`config.mk`:
```
export PLATFORM = asap7
export DESIGN_NAME = high_run_gen
export DESIGN_NICKNAME = d
export VERILOG_FILES = /design/src/rtl/high_run_gen.sv
export SDC_FILE = /design/constraint.sdc
export NUM_CORES = 1
export LEC_CHECK = 0
export ABC_AREA = 1
export ABC_CLOCK_PERIOD_IN_PS = 250
export BUFFER_PORTS_ARGS = -buffer_cell BUFx4_ASAP7_75t_R
export CAP_MARGIN = 5
export CORE_MARGIN = 1
export CORE_UTILIZATION = 40
export CORNER = BC
export DETAILED_ROUTE_END_ITERATION = 10
export HOLD_SLACK_MARGIN = 15.0
export PLACE_DENSITY = 0.57
export SLEW_MARGIN = 25
export SYNTH_ARGS = -nofsm -noshare
export SYNTH_HDL_FRONTEND = slang
export SYNTH_SLANG_ARGS = --single-unit
```
`constraint.sdc`:
```
# times in ps, capacitances in fF
create_clock -name clk -period 250 [get_ports clk]
set_clock_uncertainty 10 [all_clocks]
set_input_delay 12.5 -clock clk [delete_from_list [all_inputs] [get_ports clk]]
set_output_delay 12.5 -clock clk [all_outputs]
set_load 5 [all_outputs]
```
`src/rtl/high_run_gen.sv`:
```
// Burst generator: emits `count` high runs of HIGH_CYCLES on x, separated by
// GAP_CYCLES low cycles, then a one-cycle done pulse. Abortable, async active-low reset.
module high_run_gen #(
  parameter int HIGH_CYCLES = 3,
  parameter int GAP_CYCLES  = 1
) (
  input  logic       clk,
  input  logic       rst,
  input  logic       start,
  input  logic [7:0] count,
  input  logic       abort,
  output logic       x,
  output logic       busy,
  output logic       done,
  output logic [7:0] runs_left
);

  localparam logic [1:0] S_IDLE = 2'd0;
  localparam logic [1:0] S_HIGH = 2'd1;
  localparam logic [1:0] S_GAP  = 2'd2;
  localparam logic [1:0] S_DONE = 2'd3;

  localparam logic [7:0] HIGH_LAST = 8'(HIGH_CYCLES - 1);
  localparam logic [7:0] GAP_LAST  = 8'(GAP_CYCLES - 1);

  logic [1:0] state_q, state_d;
  logic [7:0] cnt_q, cnt_d;
  logic [7:0] runs_left_q, runs_left_d;
  logic       x_q, x_d;
  logic       busy_q, busy_d;
  logic       done_q, done_d;

  always_comb begin
    state_d     = state_q;
    cnt_d       = cnt_q;
    runs_left_d = runs_left_q;
    unique case (state_q)
      S_IDLE: begin
        cnt_d = '0;
        if (start) begin
          if (count != 8'd0) begin
            state_d     = S_HIGH;
            runs_left_d = count - 8'd1;
          end else begin
            state_d     = S_DONE;
            runs_left_d = '0;
          end
        end
      end
      S_HIGH: begin
        if (abort) begin
          state_d     = S_IDLE;
          cnt_d       = '0;
          runs_left_d = '0;
        end else if (cnt_q == HIGH_LAST) begin
          cnt_d   = '0;
          state_d = (runs_left_q != 8'd0) ? S_GAP : S_DONE;
        end else begin
          cnt_d = cnt_q + 8'd1;
        end
      end
      S_GAP: begin
        if (abort) begin
          state_d     = S_IDLE;
          cnt_d       = '0;
          runs_left_d = '0;
        end else if (cnt_q == GAP_LAST) begin
          // runs_left counts down on re-entry to HIGH, not when the run ends
          cnt_d       = '0;
          state_d     = S_HIGH;
          runs_left_d = runs_left_q - 8'd1;
        end else begin
          cnt_d = cnt_q + 8'd1;
        end
      end
      default: begin
        state_d = S_IDLE;
        cnt_d   = '0;
      end
    endcase
  end

  // Outputs are registered copies of next-state decodes so they align with state_q.
  always_comb begin
    x_d    = (state_d == S_HIGH);
    busy_d = (state_d == S_HIGH) || (state_d == S_GAP);
    done_d = (state_d == S_DONE);
  end

  always_ff @(posedge clk or negedge rst) begin
    if (!rst) begin
      state_q     <= S_IDLE;
      cnt_q       <= '0;
      runs_left_q <= '0;
      x_q         <= 1'b0;
      busy_q      <= 1'b0;
      done_q      <= 1'b0;
    end else begin
      state_q     <= state_d;
      cnt_q       <= cnt_d;
      runs_left_q <= runs_left_d;
      x_q         <= x_d;
      busy_q      <= busy_d;
      done_q      <= done_d;
    end
  end

  assign x         = x_q;
  assign busy      = busy_q;
  assign done      = done_q;
  assign runs_left = runs_left_q;

endmodule

```
==> results of run 1 <==
-- synth_stat cells (all sizes together) --
cell type,count
OAI21,7
AND3,9
OR4,1
DFFASRHQN,21
AOI21,15
XOR2,4
TIEHI,1
INV,28
AND2,9
NAND2,36
BUF,2
XNOR2,2
OA21,5
NOR2,24
AO21,2
NAND3,5
NOR3,2
-- placed cells by master, fill, tap and decap left out --
cell	n
OAI21x1	7
XOR2x1	1
AND3x2	1
INVx3	1
AND3x1	8
NAND2x1	33
OR4x1	1
AO21x1	2
INVx2	4
XOR2x2	3
NAND3x1	5
NOR3x1	2
AND2x2	9
TIEHIx1	21
INVx1	23
DFFASRHQNx1	21
BUFx4	22
NOR2x1	17
BUFx12	1
AOI21x1	15
BUFx2	29
NAND2x2	3
OA21x2	5
XNOR2x2	2
NOR2x2	7
-- power by group --
group	internal, mW	switching (mW)	leakage (nW)
combinational	0.111	0.154	12.5
clock	0.0435	0.0415	0.359
sequential	0.127	0.0307	2.28
-- routing by layer --
layer  vias up  routed length, microns  track usage (%)
M4          16                      21             1.75
M7           -                       0                0
M6           0                       0                0
M3          58                     200             12.5
M1         652                       -                -
M5           0                      10             1.34
M2         898                     164             13.2
-- worst max-delay path: cells and delay by family, from the launching register on --
kind,cells,cell delay [ps]
AOI/OAI and AO/OA,2,53
buffers and inverters,1,14
DFF,1,59
and+or+nand+nor,5,83
-- worst max-delay path by stage --
stage | start | endpoint | slack [ps] | cells after the start
detailed placement | cnt_q[0] | runs_left[0] | 33 | 7
finish | cnt_q[0] | runs_left[0] | 15 | 8
floorplan | cnt_q[0] | runs_left[0] | 63 | 8
global route | cnt_q[0] | runs_left[0] | 5 | 8
CTS | cnt_q[0] | runs_left[0] | 15 | 8
global placement | cnt_q[0] | runs_left[1] | 36 | 7
-- through the flow --
step,hold WS (ps),std cells,cell area (sq um),setup slack (ps)
2_1_floorplan,-14.4,193,23.4,62.7
3_3_place_gp,11.6,267,26.9,36.3
3_5_place_dp,11.4,267,26.9,32.9
4_1_cts,15.6,297,29.2,15.2
5_1_grt,15.5,297,29.2,5.39
6_report,16.1,297,29.2,14.6
-- repair_timing --
action                    4_1_cts  5_1_grt
hold buffers                   26        0
setup buffers                   0        0
hold endpoints to repair       34        0
-- flip-flops by register name, indices dropped and copies added (netlist names) --
register and cells:
state_q 2, busy 1, cnt_q 8, done 1, runs_left 8, x 1
-- final cells by class --
class | count | area (sq um)
Fill cell | 308 | 25.1
Multi-Input combinational cell | 121 | 12.9
Sequential cell | 21 | 7.96
Timing Repair Buffer | 48 | 4.14
Tap cell | 54 | 1.57
Inverter | 28 | 1.31
Tie cell | 21 | 0.919
Clock buffer | 4 | 0.452
-- kinds of logic (layout without fill, tap and decap cells) --
kind of cell / Yosys count / in the layout
flip-flops: 21 / 21
other: 1 / 21
XOR/XNOR: 6 / 6
AO/OA/AOI/OAI: 29 / 29
buffers and inverters: 30 / 80
AND/OR/NAND/NOR: 86 / 86
==> impl_metrics.tcl, run 1 <==
set metrics [dict create \
    status "completed" \
    drt-wirelength-per-cell_microns 1.34 \
    first_global_vias 1614 \
    period_needed_ps 235 \
    die-width_microns 9.50 \
    max_slew_margin_pct 63.8 \
    dp_hpwl_microns 311 \
    synth_warnings 1 \
    cts.clk_slew.worst_paths_ps 29 \
    cts_resized 0 \
    core_sq_um 54.3 \
    synth.top_cell.area_share_pct 35.4 \
    grt_use_total_pct 5.96 \
    cap_violations 0 \
    ys_seq_area_share_pct 35.4 \
    setup_viol 0 \
    slowest_delay_ps 59 \
    cts_buffers 3 \
    io_pins 23 \
    syn2layout_area_growth_pct 30.0 \
    gp_congestion 0.528 \
    finalHoldViolCount 0 \
    drc 0 \
    die_area_sq_um 90.2 \
    clock_latency_ps 36 \
    synth_fa_ha_area_share_pct 0 \
    diodes 0 \
    final_core_util_pct 53.8 \
    synthXorXnorAreaFrac_pct 4.35 \
    critPathRequiredTime_ps 263 \
    dr.pass1.iters 2 \
    path_cells "NAND2x1 -> NOR2x2 -> NAND2x2 -> NAND2x2 -> OAI21x1 -> AND2x2 -> AOI21x1 -> BUFx2" \
    cp.arrival_ps 249 \
    critPathKind "register to register" \
    slew_violations 0 \
    hold-path-cell-count 5 \
    cp_slowest_cell "DFFASRHQNx1" \
    synth.distinct_cells 23 \
    synth_area_sq_um 22.5 \
    synth-seq-cells 21 \
    cp_common_cell "NAND2x2" \
    vias 1624 \
    antenna_left 0 \
    irDropWorstVdd_v 0.00416 \
    p_per_area_nw_per_um2 17300 \
    fmax_mhz 4250 \
    grt_max_degree 22 \
    cts_max_path_buffers 2 \
    wl_microns 398 \
    cts_root_buf "BUFx2" \
    syn_area_per_cell_sq_um 0.130 \
    synth_cells 173 \
    rrSetupSlack_ps 15 \
    row_count 27 \
    rsz0062_at_grt "false" \
    power_leakage_nw 15.1 \
    period_share_pct 94.1 \
    synth_top_area_cell "DFFASRHQNx1" \
    initial_utilization_pct 41.4 \
    cts_tree "done" \
    cp-start-kind "register" \
    synth_comb_area_leader "simple AND/OR/NAND/NOR gates" \
    overflow 0 \
    min_to "runs_left[6]" \
    via_per_inst 5.47 \
    critPathMaxFanout 16 \
    cts.sink_count 21 \
    reg2reg_depth 8 \
    port_buffers 22 \
    power.total_mw 0.507 \
    drtIter0Drc 9 \
    htreeDepth 1 \
    drive_above_1_share_pct 35.8 \
    setup_tns_ps 0 \
    r2r-start "cnt_q[0]" \
    worst_slew_pin_slew_ps 116 \
    grt_pass1_wl_microns 687 \
    synthTopCellsByArea "DFFASRHQNx1, NAND2x1, AOI21x1" \
    hold_path_class "input port to register" \
    end_kind "register" \
    die_y_microns 9.50 \
    synth_compound_area_share_pct 14.5 \
    holdCritStartpoint "count[6]" \
    nNetsFinal 256 \
    synthSimpleGateAreaFrac_pct 38.5 \
    timing.rr.end "runs_left[0]" \
]
(Power assumes the default switching activity.)
==> run 2, diff against run 1 <==
Settings changed: CELL_PAD_IN_SITES_DETAIL_PLACEMENT from default to 1, CELL_PAD_IN_SITES_GLOBAL_PLACEMENT from default to 1, PLACE_DENSITY 0.57 to 0.69.
==> run 2 against run 1 <==
  * Power shrank 4.0%
  * Sequential share of layout area rose by 0.21 points
  * Largest cell class unchanged
  * Sequential cell count did not move
==> impl_metrics.tcl, run 2 (synthesized netlist as in run 1, its figures left out) <==
set metrics [dict create \
    status "completed" \
    drt-wirelength-per-cell_microns 1.47 \
    instances_no_fill 296 \
    die_y_microns 9.50 \
    dp_hpwl_microns 337 \
    first_global_vias 1605 \
    drtIter0Drc 9 \
    power_leakage_nw 14.9 \
    fillCellCount 400 \
    hold_path_class "input port to register" \
    cp.arrival_ps 250 \
    dr_wl_m4_microns 29 \
    dr_wl_m3_microns 221 \
    die-width_microns 9.50 \
    end_kind "register" \
    layout_commonest_cell "NAND2x1" \
    cts.clk_slew.worst_paths_ps 32 \
    syn2layout_area_growth_pct 29.1 \
    row_count 27 \
    top_layer "M5" \
    cts.sink_count 21 \
    cts_root_buf "BUFx2" \
    io_pins 23 \
    grt_pass1_wl_microns 732 \
    overflow 0 \
    drc 0 \
    nNetsFinal 255 \
    htreeDepth 1 \
    setup_tns_ps 0 \
    period_share_pct 94.4 \
    port_buffers 22 \
    period_needed_ps 236 \
    max_slew_margin_pct 64.7 \
    rsz0062_at_grt "false" \
    setup_viol 0 \
    critPathKind "register to register" \
    antenna_left 0 \
    slew_violations 0 \
    multi_input_area_sq_um 12.9 \
    critPathMaxFanout 16 \
    cts_setup_buffers 0 \
    grt_use_total_pct 6.35 \
    seq_area_sq_um 7.96 \
    wl_microns 435 \
    m2Wirelength_microns 176 \
    cap_violations 0 \
    gp_congestion 0.561 \
    cp-start-kind "register" \
    critPathRequiredTime_ps 264 \
    dp.cells 267 \
    initial_utilization_pct 41.4 \
    finalHoldViolCount 0 \
    via_per_inst 5.36 \
    cts_tree "done" \
    vias 1587 \
    grt_max_degree 22 \
    p_per_area_nw_per_um2 16800 \
    irDropWorstVdd_v 0.00506 \
    dr.pass1.iters 2 \
    die_area_sq_um 90.2 \
    fmax_mhz 4240 \
    diodes 0 \
    drive_above_1_share_pct 35.5 \
    core_sq_um 54.3 \
    cts_buffers 3 \
    clock_latency_ps 37 \
    most-common-layout-cells "NAND2x1, BUFx2, INVx1" \
    worst_slew_pin_slew_ps 113 \
    cts_max_path_buffers 2 \
]
-- run 2: changes by cell type in the layout (fill, tap and decap cells not counted), sizes merged --
cell  delta
INV      +1
BUF      -2
-- run 2: final cells by class --
class / count / share of cell area (%)
clock buffers: 3 / 0.754
well taps: 54 / 5.43
clock inverters: 1 / 0.302
multi-input cells: 121 / 44.4
inverters: 28 / 4.52
tie cells: 21 / 3.17
flip-flops and latches: 21 / 27.4
repair buffers: 47 / 14.0
-- run 2: metrics by stage --
step	cell area (sq um)	hold WS (ps)	setup WS [ps]	utilization [%]	total power, mW
2_1_floorplan	23.4	-14.4	62.7	-	0.352
3_3_place_gp	26.9	11.4	36.7	49.5	0.411
3_5_place_dp	26.9	11.1	32.1	49.5	0.415
4_1_cts	29.0	15.4	13.5	53.4	0.491
5_1_grt	29.0	17.2	3.09	53.4	0.506
6_report	29.0	16.2	13.9	53.4	0.487
-- run 2: worst paths after layout --
check / start / endpoint / slack (ps) / cells after the start
worst min-delay path: count[6] / state_q[1] / 16 / 5
worst max-delay path: cnt_q[0] / runs_left[0] / 14 / 8
max in group asynchronous: rst / runs_left[6] / 191 / 5
worst max register to register: cnt_q[0] / runs_left[0] / 14 / 8
worst min register to register: cnt_q[6] / cnt_q[6] / 43 / 2
min in group asynchronous: rst / cnt_q[5] / 21 / 5
-- run 2: report_power, final --
| group | switching, mW | total [mW] | internal, mW |
|---|---|---|---|
| logic | 0.155 | 0.266 | 0.110 |
| registers | 0.0305 | 0.157 | 0.127 |
| clock network | 0.0450 | 0.0643 | 0.0193 |
| total | 0.231 | 0.487 | 0.256 |
-- run 2: worst max-delay path, cell delays in order, from the launching register on --
cell	delay, ps
DFFASRHQNx1	60
NAND2x1	16
NOR2x2	14
NAND2x2	9
NAND2x2	12
OAI21x1	44
AND2x2	33
AOI21x1	9
BUFx2	14
-- run 2: per-layer routing --
layer / up-vias / GRT usage [%]
M6: 0 / 0
M7: - / 0
M2: 871 / 13.9
M1: 650 / -
M3: 56 / 13.8
M5: 0 / 1.06
M4: 10 / 1.79
-- run 2: what timing repair did --
item | CTS | global route
setup endpoints to repair | 0 | 0
gates resized for setup | 0 | 0
hold endpoints to repair | 34 | 0
hold buffers | 25 | 0
